===== src/rtl/dma_rd_desc_splitter_if.sv =====
// rtl/dma_rd_desc_splitter_if.sv - request, read-descriptor and completion-status signals of the splitter
interface dma_rd_desc_splitter_if #(
  parameter int AXI_ADDR_WIDTH = 32,
  parameter int LEN_WIDTH      = 9,
  parameter int REQ_LEN_WIDTH  = 20
);
  logic [AXI_ADDR_WIDTH-1:0] s_req_addr;
  logic [REQ_LEN_WIDTH-1:0]  s_req_len;
  logic                      s_req_valid;
  logic                      s_req_ready;
  logic [AXI_ADDR_WIDTH-1:0] m_axis_read_desc_addr;
  logic [LEN_WIDTH-1:0]      m_axis_read_desc_len;
  logic                      m_axis_read_desc_valid;
  logic                      m_axis_read_desc_ready;
  logic                      s_axis_read_desc_status_valid;

  // master: the splitter itself; slave: the requester plus the DMA read engine
  modport master (
    input  s_req_addr, s_req_len, s_req_valid,
    output s_req_ready,
    output m_axis_read_desc_addr, m_axis_read_desc_len, m_axis_read_desc_valid,
    input  m_axis_read_desc_ready,
    input  s_axis_read_desc_status_valid
  );

  modport slave (
    output s_req_addr, s_req_len, s_req_valid,
    input  s_req_ready,
    input  m_axis_read_desc_addr, m_axis_read_desc_len, m_axis_read_desc_valid,
    output m_axis_read_desc_ready,
    output s_axis_read_desc_status_valid
  );
endinterface


===== src/rtl/dma_rd_desc_splitter.sv =====
// rtl/dma_rd_desc_splitter.sv - splits one read request into capped, boundary-safe DMA read descriptors
module dma_rd_desc_splitter #(
  parameter int AXI_ADDR_WIDTH  = 32,
  parameter int LEN_WIDTH       = 9,
  parameter int REQ_LEN_WIDTH   = 20,
  parameter int MAX_DESC_LEN    = 256,
  parameter int BOUNDARY        = 4096,
  parameter int MAX_OUTSTANDING = 4,
  localparam int OUT_WIDTH      = $clog2(MAX_OUTSTANDING + 1)
) (
  input  logic                 clk,
  input  logic                 rst,
  dma_rd_desc_splitter_if.master bus,
  output logic                 busy,
  output logic                 done,
  output logic [OUT_WIDTH-1:0] outstanding
);
  localparam int CW = REQ_LEN_WIDTH + 1;
  localparam logic [AXI_ADDR_WIDTH-1:0] BOUND_MASK = AXI_ADDR_WIDTH'(BOUNDARY - 1);

  typedef enum logic [1:0] {IDLE, ISSUE, DRAIN} state_t;

  state_t                    state_r, state_n;
  logic [AXI_ADDR_WIDTH-1:0] addr_r;
  logic [REQ_LEN_WIDTH-1:0]  rem_r;
  logic                      init_r;
  logic [CW-1:0]             rem_w, room_w, chunk_w;
  logic                      req_ready, desc_valid;
  logic                      req_fire, desc_fire, status_in, last_chunk;

  // Chunk = min(remaining, max descriptor, bytes left before the next boundary)
  always_comb begin
    rem_w   = {1'b0, rem_r};
    room_w  = CW'(BOUNDARY) - CW'(addr_r & BOUND_MASK);
    chunk_w = CW'(MAX_DESC_LEN);
    if (room_w < chunk_w) chunk_w = room_w;
    if (rem_w < chunk_w)  chunk_w = rem_w;
  end

  assign last_chunk = (chunk_w == rem_w);
  assign status_in  = bus.s_axis_read_desc_status_valid;
  assign req_fire   = req_ready && bus.s_req_valid;
  assign desc_fire  = desc_valid && bus.m_axis_read_desc_ready;

  assign bus.s_req_ready            = req_ready;
  assign bus.m_axis_read_desc_valid = desc_valid;
  assign bus.m_axis_read_desc_addr  = addr_r;
  assign bus.m_axis_read_desc_len   = chunk_w[LEN_WIDTH-1:0];
  assign busy                       = (state_r != IDLE);

  always_ff @(posedge clk or posedge rst) begin
    if (rst) state_r <= IDLE;
    else     state_r <= state_n;
  end

  always_comb begin
    state_n    = state_r;
    req_ready  = 1'b0;
    desc_valid = 1'b0;
    done       = 1'b0;
    case (state_r)
      IDLE: begin
        // init_r keeps ready low until the first edge after reset release
        req_ready = init_r;
        if (init_r && bus.s_req_valid)
          state_n = (bus.s_req_len != '0) ? ISSUE : DRAIN;
      end
      ISSUE: begin
        desc_valid = (outstanding < OUT_WIDTH'(MAX_OUTSTANDING));
        if (desc_valid && bus.m_axis_read_desc_ready && last_chunk)
          state_n = DRAIN;
      end
      DRAIN: begin
        if (outstanding == '0) begin
          done    = 1'b1;
          state_n = IDLE;
        end
      end
      default: state_n = IDLE;
    endcase
  end

  always_ff @(posedge clk or posedge rst) begin
    if (rst) begin
      addr_r      <= '0;
      rem_r       <= '0;
      init_r      <= 1'b0;
      outstanding <= '0;
    end else begin
      init_r <= 1'b1;
      if (req_fire) begin
        addr_r <= bus.s_req_addr;
        rem_r  <= bus.s_req_len;
      end else if (desc_fire) begin
        addr_r <= addr_r + AXI_ADDR_WIDTH'(chunk_w);
        rem_r  <= rem_r - chunk_w[REQ_LEN_WIDTH-1:0];
      end
      // Stray completions with nothing in flight are dropped
      if (desc_fire && !status_in)
        outstanding <= outstanding + OUT_WIDTH'(1);
      else if (!desc_fire && status_in && outstanding != '0)
        outstanding <= outstanding - OUT_WIDTH'(1);
    end
  end
endmodule


===== src/flat_wrapper.sv =====
// flat-port wrapper written by rule: the top's interface ports become plain ports
module dma_rd_desc_splitter_flat 
#(
  parameter int AXI_ADDR_WIDTH  = 32,
  parameter int LEN_WIDTH       = 9,
  parameter int REQ_LEN_WIDTH   = 20,
  parameter int MAX_DESC_LEN    = 256,
  parameter int BOUNDARY        = 4096,
  parameter int MAX_OUTSTANDING = 4,
  localparam int OUT_WIDTH      = $clog2(MAX_OUTSTANDING + 1)
)
  (clk, rst, busy, done, outstanding, bus_s_req_addr, bus_s_req_len, bus_s_req_valid, bus_s_req_ready, bus_m_axis_read_desc_addr, bus_m_axis_read_desc_len, bus_m_axis_read_desc_valid, bus_m_axis_read_desc_ready, bus_s_axis_read_desc_status_valid);
  dma_rd_desc_splitter_if #(.AXI_ADDR_WIDTH(AXI_ADDR_WIDTH), .LEN_WIDTH(LEN_WIDTH), .REQ_LEN_WIDTH(REQ_LEN_WIDTH)) bus_i ();
  input  logic clk;
  input  logic rst;
  output logic busy;
  output logic done;
  output logic [OUT_WIDTH-1:0] outstanding;
  input wire logic [$bits(bus_i.s_req_addr)-1:0] bus_s_req_addr;
  input wire logic [$bits(bus_i.s_req_len)-1:0] bus_s_req_len;
  input wire logic [$bits(bus_i.s_req_valid)-1:0] bus_s_req_valid;
  output wire logic [$bits(bus_i.s_req_ready)-1:0] bus_s_req_ready;
  output wire logic [$bits(bus_i.m_axis_read_desc_addr)-1:0] bus_m_axis_read_desc_addr;
  output wire logic [$bits(bus_i.m_axis_read_desc_len)-1:0] bus_m_axis_read_desc_len;
  output wire logic [$bits(bus_i.m_axis_read_desc_valid)-1:0] bus_m_axis_read_desc_valid;
  input wire logic [$bits(bus_i.m_axis_read_desc_ready)-1:0] bus_m_axis_read_desc_ready;
  input wire logic [$bits(bus_i.s_axis_read_desc_status_valid)-1:0] bus_s_axis_read_desc_status_valid;
  assign bus_i.s_req_addr = bus_s_req_addr;
  assign bus_i.s_req_len = bus_s_req_len;
  assign bus_i.s_req_valid = bus_s_req_valid;
  assign bus_s_req_ready = bus_i.s_req_ready;
  assign bus_m_axis_read_desc_addr = bus_i.m_axis_read_desc_addr;
  assign bus_m_axis_read_desc_len = bus_i.m_axis_read_desc_len;
  assign bus_m_axis_read_desc_valid = bus_i.m_axis_read_desc_valid;
  assign bus_i.m_axis_read_desc_ready = bus_m_axis_read_desc_ready;
  assign bus_i.s_axis_read_desc_status_valid = bus_s_axis_read_desc_status_valid;
  dma_rd_desc_splitter #(.AXI_ADDR_WIDTH(AXI_ADDR_WIDTH), .LEN_WIDTH(LEN_WIDTH), .REQ_LEN_WIDTH(REQ_LEN_WIDTH), .MAX_DESC_LEN(MAX_DESC_LEN), .BOUNDARY(BOUNDARY), .MAX_OUTSTANDING(MAX_OUTSTANDING)) u_core (.clk(clk), .rst(rst), .bus(bus_i), .busy(busy), .done(done), .outstanding(outstanding));
endmodule

===== config.mk =====
export PLATFORM = asap7
export DESIGN_NAME = dma_rd_desc_splitter_flat
export DESIGN_NICKNAME = d
export VERILOG_FILES = /design/src/rtl/dma_rd_desc_splitter_if.sv /design/src/rtl/dma_rd_desc_splitter.sv /design/src/flat_wrapper.sv
export SDC_FILE = /design/constraint.sdc
export NUM_CORES = 1
export LEC_CHECK = 0
export BUFFER_PORTS_ARGS = -buffer_cell BUFx2_ASAP7_75t_R
export CAP_MARGIN = 20
export CORE_MARGIN = 1.5
export CORE_UTILIZATION = 35
export CORNER = TC
export CTS_BUF_LIST = BUFx8_ASAP7_75t_R
export CTS_CLUSTER_SIZE = 10
export DETAILED_ROUTE_END_ITERATION = 10
export SLEW_MARGIN = 20
export SYNTH_ARGS = -nofsm -noshare
export SYNTH_HDL_FRONTEND = slang
export SYNTH_SLANG_ARGS = --single-unit

===== constraint.sdc =====
# times in ps, capacitances in fF
create_clock -name clk -period 740 [get_ports clk]
set_input_delay 148 -clock clk [delete_from_list [all_inputs] [get_ports clk]]
set_output_delay 148 -clock clk [all_outputs]
set_load 5 [all_outputs]

# Yosys cells after proc, flatten, opt, wreduce, memory -nomap -nowiden
# Index checks and enable logic that the tools add are counted.
# totals
regBits	58
inputBits	57
word_cells	54
# op_classes
addsub	5
magnitude_cmp	3
eq_ne	6
n_mux	17
n_reduce_logical	18
# ops
op	n
$mux 32	2
$mux 21	2
$mux 20	2
$add 32x21->32	1
$eq 21x20->1	1
$lt 20x21->1	1
$lt 21x9->1 const B	1
$reduce_bool 20->1	1
$sub 20x20->20	1
$sub 13x12->14 const A	1
$logic_and 1x1->1	8
$mux 2	4
$mux 3	2
$ne 2x1->1 const B	3
$pmux 2 s3	1
$reduce_bool 2->1	3
$mux 1	4
$add 3x1->3 const B	1
$logic_not 3->1	1
$lt 3x3->1 const B	1
$reduce_and 3->1	1
$reduce_bool 3->1	1
$sub 3x1->3 const B	1
$eq 2x1->1 const B	1
other kinds (3)	4

# Depth between registers and ports, before layout
# Gate-level depths: netlist of run 1.
# logic_depth
ltp_word	9
depth_mapped	20
mapped_depth_nobuf	16

# Worst setup path after synthesis of run 1
# OpenSTA, ideal clock, no wires.
# synth_path
kind	register -> register
startpoint	register u_core.addr_r[1] (netlist: u_core.bus.m_axis_read_desc_addr[1])
endpoint	register u_core.addr_r[22] (netlist: u_core.bus.m_axis_read_desc_addr[22])
t_arrival_ps	645.8
required_time_ps	720.6
setup_slack_ps	74.9
stages_incl_launch_ff	18
path_cell_list	DFFASRHQNx1 > BUFx2 > AND4x1 > OA211x2 > OA222x2 > OA31x2 > AOI211x1 > OR4x1 > AND2x2 > FAx1 > INVx1 > AO22x1 > AO221x1 > AO221x1 > AND2x2 > OR5x1 > XNOR2x2 > AO21x1
# synth_between
elab_chain_cells	8
# synth_lines
item	line	source
start: declaration	dma_rd_desc_splitter.sv:24	logic [AXI_ADDR_WIDTH-1:0] addr_r;
start signal: assignment	dma_rd_desc_splitter.sv:92	addr_r <= bus.s_req_addr;
start signal: assignment	dma_rd_desc_splitter.sv:95	addr_r <= addr_r + AXI_ADDR_WIDTH'(chunk_w);
$sub 13x12->14	dma_rd_desc_splitter.sv:34	room_w = CW'(BOUNDARY) - CW'(addr_r & BOUND_MASK);
$lt 21x9->1	dma_rd_desc_splitter.sv:36	if (room_w < chunk_w) chunk_w = room_w;
$mux 21	dma_rd_desc_splitter.sv:36	
$lt 20x21->1	dma_rd_desc_splitter.sv:37	if (rem_w < chunk_w) chunk_w = rem_w;
$mux 21	dma_rd_desc_splitter.sv:37	
$add 32x21->32 *	dma_rd_desc_splitter.sv:95	
$mux 32 *	dma_rd_desc_splitter.sv:94	end else if (desc_fire) begin
$mux 32 *	dma_rd_desc_splitter.sv:91	if (req_fire) begin
# Mark *: on every way between the ends. The rest lies on a longest branch, timed or not. The select of a mux whose other input is x is not followed.
# A chain may end at the register's enable or synchronous reset.

# Worst setup path after layout of run 1
# layout_path
startpoint	register u_core.addr_r[11] (netlist: u_core.bus.m_axis_read_desc_addr[11])
endpoint	register u_core.addr_r[22] (netlist: u_core.bus.m_axis_read_desc_addr[22])
# The elaborated chain is that of the path after synthesis.

==> flow_summary.toml, run 1 <==
[route]
wl_m2_um = 854
drt-total-wl_um = 2230
wl_per_cell_um = 2.55
via_count = 6869
dr.first_iter.drc_count = 181
dr_wl_m4_um = 223
wl_m3_um = 1080
avgViaCountPerCell = 7.85
antenna_left = 0
drt-pass1-iter-count = 4
drcViolationCount = 0

[power_and_ir_drop]
seqPwrFrac = 0.284
p_int_mw = 0.408
combinationalPowerShare = 0.596
leakagePower_nw = 70.0
switching_power_mw = 0.356
sw_frac_of_total = 0.466
clock_power_share = 0.121
p_per_area_mw_per_mm2 = 8260
power_mw = 0.764
peakVddDrop_mv = 2.04

[final_layout]
synthToLayoutAreaGrowth_pct = 18.0
layout.nets = 822
multi_input_area_um2 = 50.3
n_fill_cell = 1140
drive_gt1_frac = 0.394
seq_area_um2 = 22.0
n_antenna_cell = 0

[synthesis]
synth_fa_ha_area_frac = 0.0236
ys_seq_elements = 58
synth_comb_area_leader = "compound AO/OA/AOI/OAI gates"
synth_top_area_frac = 0.280
async_flop_share = 1.00
synth-simple-area-share = 0.253
yosysTopAreaCell = "DFFASRHQNx1"
synthTopCellsByArea = "DFFASRHQNx1, XNOR2x2, AO21x1, AND2x2, INVx1"
synthXorXnorAreaFrac = 0.0696
synth_compound_area_frac = 0.296
ys_seq_area_frac = 0.280
ys.flop_type = "DFFASRHQNx1"
synthDistinctLibCells = 39
yosysWarnings = 1
avgSynthCellArea_um2 = 0.129
synth.cell_area_um2 = 78.4
netlist_instances = 609

[setup_path]
cp_slowest_cell = "OR4x1"
end_kind = "flop"
path_max_fanout = 9
worstPathCellList = "OR4x1 -> BUFx3 -> NOR2x1 -> AO211x2 -> AO21x1 -> OAI21x1 -> OR4x1 -> AND2x2 -> FAx1 -> INVx1 -> AO22x1 -> AO221x1 -> AO221x1 -> AND2x2 -> OR5x1 -> XNOR2x2 -> AO21x1"
crit_type = "flop to flop"
critPathMaxStageDelay_ps = 77
required_ps = 775
crit_family = "simple AND/OR/NAND/NOR gates"
crit_buf_inv = 2
setup.worst_path.start_class = "flop"
crit_arrival_ps = 726

[cts]
htreeDepth = 3
clk_latency_ps = 54
cts_tree = "built"
clk_path_buf_depth = 2
cts_sinks = 58
cts_setup_buffers = 0
cts_resized = 0
cts.clk_slew.worst_paths_ps = 15
cts_root_buf = "BUFx8"
cts_hold_buf = 0
numCtsBuffers = 9

[global_routing]
gr-total-overflow = 0
grt_pass1_vias = 6250
grt_max_degree = 59
grt_usage = 0.0816
grt_first_pass_wirelength_um = 3380

[sta]
hold_viol_final = 0
grt_setup_unrepaired = "no"
whs_ps = 79.7
clock_skew_ps = 3.44
slew_violations = 0
finalCriticalPeriod_ps = 691
maxSlewHeadroom = 0.379
period_share = 0.934
worstMarginPinSlew_ps = 199
fin_setup_tns_ps = 0
setup_viol = 0
fmax_mhz = 1450

[floorplan]
rows = 54
start_util = 0.361
io_pins = 105
fp.dieW_um = 18.0
die-area_um2 = 323
die_h_um = 18.0
core_um2 = 217

[place]
portBuffers = 104
dp_hpwl_um = 1710
gp_routability_congestion = 0.599

[outcome]
status = "complete, no violations"

[flow_run]
cap_violations = 0

[worst_hold_path]
holdCritPathClass = "flop to flop"
state kept, by name (all words and copies together), names as in the netlist:
register                          count
u_core.bus.m_axis_read_desc_addr     32
u_core.rem_r                         20
u_core.outstanding                    3
u_core.state_r                        2
u_core.init_r                         1
placed cells by master (no fill, tap or decap), types with 3 or more instances in the layout:
cell / synthesis / final
NOR3x1: 4 / 4
OR3x1: 31 / 31
BUFx8: 0 / 11
NAND3x1: 5 / 5
OA22x2: 4 / 4
INVx3: 0 / 3
XNOR2x2: 29 / 29
TIEHIx1: 1 / 59
OR5x1: 17 / 17
BUFx2: 32 / 104
AO22x1: 9 / 9
AND4x1: 11 / 11
XOR2x2: 5 / 5
MAJx2: 11 / 11
NAND2x1: 24 / 24
AO221x1: 15 / 15
AO31x2: 5 / 5
OR2x2: 22 / 22
BUFx3: 0 / 15
NOR2x1: 18 / 18
OA21x2: 14 / 14
AO32x1: 13 / 13
AND3x1: 19 / 19
INVx1: 69 / 68
AND2x2: 36 / 36
DFFASRHQNx1: 58 / 58
AO211x2: 5 / 5
AO21x1: 50 / 50
OR4x1: 20 / 20
AOI211x1: 4 / 4
AOI21x1: 11 / 11
OAI21x1: 24 / 24
AO222x2: 6 / 6
OA211x2: 25 / 25
final timing paths:
path                                                       from                              endpoint  slack [ps]  cells after the start
max in group asynchronous                                   rst  u_core.bus.m_axis_read_desc_addr[31]         547                      3
min reg2reg                                    u_core.rem_r[13]                      u_core.rem_r[13]          80                      2
max                        u_core.bus.m_axis_read_desc_addr[11]  u_core.bus.m_axis_read_desc_addr[22]          49                     17
max reg2reg                u_core.bus.m_axis_read_desc_addr[11]  u_core.bus.m_axis_read_desc_addr[22]          49                     17
min                                            u_core.rem_r[13]                      u_core.rem_r[13]          80                      2
min in group asynchronous                                   rst                      u_core.rem_r[16]         141                      3
layer usage:
metal	global-route usage	share of wire	vias up
M1	-	-	2479
M2	0.185	0.38	3814
M3	0.168	0.48	492
M4	0.0230	0.10	82
M5	0.0206	0.034	2
M6	0	0.00045	0
M7	0	0	-
cell families (layout without fill, tap and decap cells):
group / Yosys count / in the layout
fa+ha+maj: 13 / 13
flops: 58 / 58
xor+xnor: 34 / 34
simple gates: 208 / 208
compound gates: 190 / 190
buf+inv: 105 / 205
other cells: 1 / 59
tightest hold or removal path, delay by kind of cell (launching register included):
| kind | cells | cell delay [ps] |
|---|---|---|
| DFF | 1 | 60 |
| AOI/OAI and AO/OA | 2 | 33 |
stage by stage:
stage                     instances   util  setup slack [ps]  instance area [µm²]
after floorplan                 667      -              74.9                 80.9
after global placement          858  0.414              65.0                 90.0
after detailed placement        860  0.415              59.1                 90.3
after CTS                       875  0.426              55.0                 92.5
after global routing            875  0.426              33.8                 92.5
final                           875  0.426              48.7                 92.5
synthesized netlist by cell type (all sizes together) (6+ instances only):
master,count
AND2,36
AO32,13
OA211,25
AO222,6
OA21,14
OR2,22
AND4,11
INV,69
AOI21,11
AO21,50
AND3,19
OAI21,24
BUF,36
DFFASRHQN,58
OR5,17
NAND2,24
XNOR2,29
MAJ,11
AO221,15
AO22,9
OR3,31
NOR2,18
OR4,20
cell type report:
cell class	instances	share of cell area
Sequential cell	58	0.238
Tap cell	108	0.0340
Multi-Input combinational cell	445	0.544
Clock inverter	4	0.00347
Clock buffer	11	0.0208
Inverter	69	0.0328
Tie cell	59	0.0279
Timing Repair Buffer	121	0.0993
power groups by stage:
stage          Combinational [mW]  Sequential, mW  Clock, mW
5_1_grt                     0.474           0.221     0.0965
3_3_place_gp                0.449           0.216          0
3_5_place_dp                0.453           0.218          0
6_report                    0.455           0.217     0.0921
4_1_cts                     0.455           0.216     0.0934
2_1_floorplan               0.385           0.201          0
(Power assumes the default switching activity.)
==> run 2, diff against run 1 <==
- CORE_UTILIZATION: 35 -> 33
- MAX_ROUTING_LAYER: unset -> M5
==> run 2 against run 1 <==
Effect of this change:
- sequential power hardly changed
- critical path depth stayed put
- via count is 0.89% lower
- core utilization is 2.7 points lower
- design area is 0.22% higher
- critical endpoint unchanged
- global-route usage is 1.7 points higher
- die area is 5.0% higher
- fmax is 0.33% higher
==> flow_summary.toml, run 2 (synthesized netlist as in run 1, its figures left out) <==
[sta]
worstMarginPinSlew_ps = 217
clock_skew_ps = 3.54
finalCriticalPeriod_ps = 689
grt_setup_unrepaired = "no"
period_share = 0.931
slew_violations = 0
whs_ps = 79.4
fmax_mhz = 1450
hold_viol_final = 0
fin_setup_tns_ps = 0
maxSlewHeadroom = 0.321
setup_viol = 0

[final_layout]
largest_reg_flops = 32
layout.nets = 823
stdcell_area_um2 = 92.7
final_common_cell = "BUFx2"
synthToLayoutAreaGrowth_pct = 18.2
drive_gt1_frac = 0.395
n_antenna_cell = 0
layout_common_cells = "BUFx2, INVx1, TIEHIx1, DFFASRHQNx1, AO21x1"
n_fill_cell = 1181
seq_area_um2 = 22.0
multi_input_area_um2 = 50.3

[route]
drcViolationCount = 0
antenna_left = 0
drt-total-wl_um = 2210
wl_per_cell_um = 2.50
dr.first_iter.drc_count = 166
drt-pass1-iter-count = 5
via_count = 6808
avgViaCountPerCell = 7.73

[power_and_ir_drop]
leakagePower_nw = 69.9
peakVddDrop_mv = 1.92
p_per_area_mw_per_mm2 = 8250

[cts]
htreeDepth = 3
numCtsBuffers = 9
clk_latency_ps = 54
cts_tree = "built"
cts_root_buf = "BUFx8"
cts_sinks = 58
cts_setup_buffers = 0
cts_hold_buf = 0
clk_path_buf_depth = 2
cts.clk_slew.worst_paths_ps = 15
cts_resized = 0

[global_routing]
grt_max_degree = 59
gr-total-overflow = 0
grt_usage = 0.0988
grt_first_pass_wirelength_um = 3290
grt_pass1_vias = 5844

[setup_path]
required_ps = 776
path_max_fanout = 9
crit_type = "flop to flop"
end_kind = "flop"
crit_arrival_ps = 725
setup.worst_path.start_class = "flop"

[place]
portBuffers = 104
gp_routability_congestion = 0.661
dp_hpwl_um = 1670
dpl_cell_area_um2 = 90.5

[floorplan]
die_h_um = 18.4
die-area_um2 = 339
rows = 56
start_util = 0.337
io_pins = 105
fp.dieW_um = 18.4
core_um2 = 233

[worst_hold_path]
holdCritPathClass = "flop to flop"

[flow_run]
cap_violations = 0

[outcome]
status = "complete, no violations"
[run 2: changes by cell type in the layout (fill, tap and decap cells not counted)]
cell / change
BUFx8: -1
INVx6: +1
INVx2: +1
INVx4: +2
INVx3: -1
BUFx3: +1
INVx5: -1
[run 2: final cells by class]
class                   instances  area share
clock inverters                 6     0.00535
well taps                     112      0.0352
flip-flops and latches         58       0.237
tie cells                      59      0.0278
multi-input cells             445       0.543
inverters                      69      0.0327
clock buffers                  10      0.0189
repair buffers                122       0.100
[run 2: layer usage]
metal,global-route usage,vias up,routed length [µm]
M1,-,2482,-
M2,0.183,3776,892
M3,0.147,482,1020
M4,0.0206,68,212
M5,0.0206,0,78
M6,-,0,0
M7,-,-,0
[run 2: stage by stage]
stage,cells,util,power [mW],worst slack [ps]
after floorplan,667,-,0.586,74.9
after global placement,865,0.389,0.672,61.6
after detailed placement,865,0.389,0.673,55.7
after CTS,881,0.398,0.765,53.0
after global routing,881,0.398,0.793,31.0
final,881,0.398,0.764,50.9
[run 2: power breakdown]
group	internal (mW)	switching [mW]
registers	0.152	0.0624
clock network	0.0493	0.0419
logic	0.205	0.253
total	0.407	0.357
[run 2: worst paths after layout]
kind                                                           start                                   end  slack (ps)  depth (start not counted)
worst max-delay path            u_core.bus.m_axis_read_desc_addr[10]  u_core.bus.m_axis_read_desc_addr[22]          51                         17
worst min-delay path                                u_core.rem_r[13]                      u_core.rem_r[13]          79                          2
worst max register to register  u_core.bus.m_axis_read_desc_addr[10]  u_core.bus.m_axis_read_desc_addr[22]          51                         17
worst min register to register                      u_core.rem_r[13]                      u_core.rem_r[13]          79                          2
max in group asynchronous                                        rst   u_core.bus.m_axis_read_desc_addr[7]         551                          3
min in group asynchronous                                        rst                      u_core.rem_r[17]         147                          3
[run 2: worst max-delay path, cell delays in order, from the launching register on]
cell,delay (ps)
DFFASRHQNx1,61
OR4x1,65
BUFx3,42
NOR2x1,23
MAJx2,34
AO221x1,28
AOI211x1,51
OR4x1,53
AND2x2,26
FAx1,29
INVx1,20
AO22x1,31
AO221x1,35
AO221x1,36
AND2x2,33
OR5x1,49
XNOR2x2,31
AO21x1,18
==> run 3, diff against run 2 <==
- ABC_AREA: unset -> 1
- CAP_MARGIN: 20 -> 25
==> run 3 against run 2 <==
Effect of this change:
- synthesized cell count up 26%
- core utilization down 0.39 points
- via count up 9.2%
- sequential share of layout area down 2.9 points
- flip-flop and latch count unchanged
- first-iteration DRC count down 20%
- critical path depth down 1
- critical path type is now flop to output pin
- critical endpoint is now bus_m_axis_read_desc_len[1]
==> flow_summary.toml, run 3 <==
[power_and_ir_drop]
p_per_area_mw_per_mm2 = 8470
leakagePower_nw = 77.0
power_mw = 0.894
peakVddDrop_mv = 2.14

[synthesis]
synthDistinctLibCells = 36
yosysTopAreaCell = "DFFASRHQNx1"
ys.flop_type = "DFFASRHQNx1"
netlist_instances = 769
synth.cell_area_um2 = 90.5
async_flop_share = 1.00
ys_seq_area_frac = 0.243
synth-simple-area-share = 0.300
synth_compound_area_frac = 0.308
synth_comb_area_leader = "compound AO/OA/AOI/OAI gates"
yosysWarnings = 1
synth_common_cells = "INVx1, NAND2x1, OAI21x1, NOR2x1, AOI21x1"
yosysMostFrequentCell = "INVx1"
avgSynthCellArea_um2 = 0.118
synth_fa_ha_area_frac = 0.00451
synth_top_area_frac = 0.243
synthXorXnorAreaFrac = 0.0620
ys_seq_elements = 58
synthTopCellsByArea = "DFFASRHQNx1, OAI21x1, NAND2x1, AOI21x1, NOR2x1"

[setup_path]
setup.worst_path.start_class = "flop"
required_ps = 592
path_max_fanout = 16
crit_arrival_ps = 544
r2r_slack_ps = 88
end_kind = "output pin"
crit_type = "flop to output pin"

[place]
dpl_cell_area_um2 = 103
dp_hpwl_um = 1900
portBuffers = 104
gp_routability_congestion = 0.668
post-place-ws_ps = 41.5

[route]
dr.first_iter.drc_count = 132
drt-total-wl_um = 2420
via_count = 7434
wl_per_cell_um = 2.29
antenna_left = 0
avgViaCountPerCell = 7.05
drt-pass1-iter-count = 3
drcViolationCount = 0
dr_wl_m4_um = 238
wl_m3_um = 1100
wl_m2_um = 989

[final_layout]
largest_reg_flops = 32
synthToLayoutAreaGrowth_pct = 16.6
layout.nets = 990
stdcell_area_um2 = 106
n_antenna_cell = 0
layout_common_cells = "INVx1, BUFx2, NAND2x1, OAI21x1, NOR2x1"
drive_gt1_frac = 0.258
final_common_cell = "INVx1"

[cts]
cts_hold_buf = 0
numCtsBuffers = 9
cts_root_buf = "BUFx8"
cts_sinks = 58
clk_latency_ps = 54
cts_resized = 0
cts_tree = "built"
htreeDepth = 3
clk_path_buf_depth = 2
cts.clk_slew.worst_paths_ps = 16

[global_routing]
grt_pass1_vias = 6785
grt_usage = 0.0992
grt_first_pass_wirelength_um = 3730
grt_max_degree = 59
gr-total-overflow = 0

[floorplan]
io_pins = 105
rows = 60
die-area_um2 = 383
start_util = 0.338
die_h_um = 19.6
core_um2 = 268
fp.dieW_um = 19.6

[flow_run]
cap_violations = 0

[sta]
fmax_mhz = 1440
slew_violations = 0
clock_skew_ps = 3.30
period_share = 0.935
hold_viol_final = 0
maxSlewHeadroom = 0.308
fin_ws_ps = 47.8
setup_viol = 0
finalCriticalPeriod_ps = 692
whs_ps = 77.8
grt_setup_unrepaired = "no"
worstMarginPinSlew_ps = 222
fin_setup_tns_ps = 0

[outcome]
status = "complete, no violations"

[worst_hold_path]
holdCritPathClass = "flop to flop"
## run 3: changes by cell type in the layout (fill, tap and decap cells not counted), moves of 26 or more
cell,delta
OR3x1,-26
NOR2x1,+53
OAI21x1,+68
INVx1,+44
AOI21x1,+52
NAND2x1,+68
## run 3: power by group
part,internal [mW],switching [mW]
logic,0.245,0.362
clock network,0.0516,0.0377
registers,0.147,0.0517
## run 3: repair_timing
action | 4_1_cts | 5_1_grt
cloned | 0 | 0
setup endpoints to repair | 1 | 1
setup buffers | 3 | 4
pin swaps | 1 | 1
## run 3: critical path, cell delays in order, from the launching register on
cell and delay [ps]:
DFFASRHQNx1 82, NAND2x1 39, NOR2x2 32, AOI21x1 20, BUFx6f 25, BUFx3 25, AOI21x1 16, OAI21x1 28
NOR2x2 18, NOR2x2 15, OAI21x1 14, BUFx3 40, INVx2 38, NAND2x1 22, NAND2x1 24, INVx1 16
BUFx2 30
## run 3: metal layers
metal | share of wire | up-vias | global-route usage
M7 | 0 | - | -
M6 | 0 | 0 | -
M5 | 0.037 | 0 | 0.0241
M4 | 0.099 | 77 | 0.0228
M3 | 0.45 | 433 | 0.141
M2 | 0.41 | 4080 | 0.185
M1 | - | 2844 | -
## run 3: kinds of logic after synthesis
| family | after synthesis |
|---|---|
| XOR/XNOR | 35 |
| buffers and inverters | 143 |
| AND/OR/NAND/NOR | 283 |
| other | 1 |
| AO/OA/AOI/OAI | 247 |
| flip-flops | 58 |
| adder cells (fa/ha/maj) | 2 |
## run 3: area by class of cell
type | instances | area, µm²
clock buffer | 11 | 1.92
clock inverter | 4 | 0.233
fill | 1416 | 162
inverter | 114 | 5.04
multi-input combinational | 567 | 61.1
sequential | 58 | 22.0
tap | 120 | 3.50
tie | 59 | 2.58
timing repair buffer | 122 | 9.27
## run 3: worst paths after layout
check,cells past startpoint,end,startpoint
hold reg to reg,3,u_core.bus.m_axis_read_desc_addr[29],u_core.bus.m_axis_read_desc_addr[29]
setup reg to reg,21,u_core.bus.m_axis_read_desc_addr[22],u_core.bus.m_axis_read_desc_addr[1]
setup / recovery,16,bus_m_axis_read_desc_len[1],u_core.bus.m_axis_read_desc_addr[1]
hold / removal,3,u_core.bus.m_axis_read_desc_addr[29],u_core.bus.m_axis_read_desc_addr[29]
min in group asynchronous,3,u_core.bus.m_axis_read_desc_addr[24],rst
max in group asynchronous,3,u_core.bus.m_axis_read_desc_addr[8],rst
## run 3: metrics by stage
step,utilization,std cells
after floorplan,-,827
after detailed placement,0.384,1033
after CTS,0.393,1051
after global placement,0.384,1033
after global routing,0.394,1055
final,0.394,1055
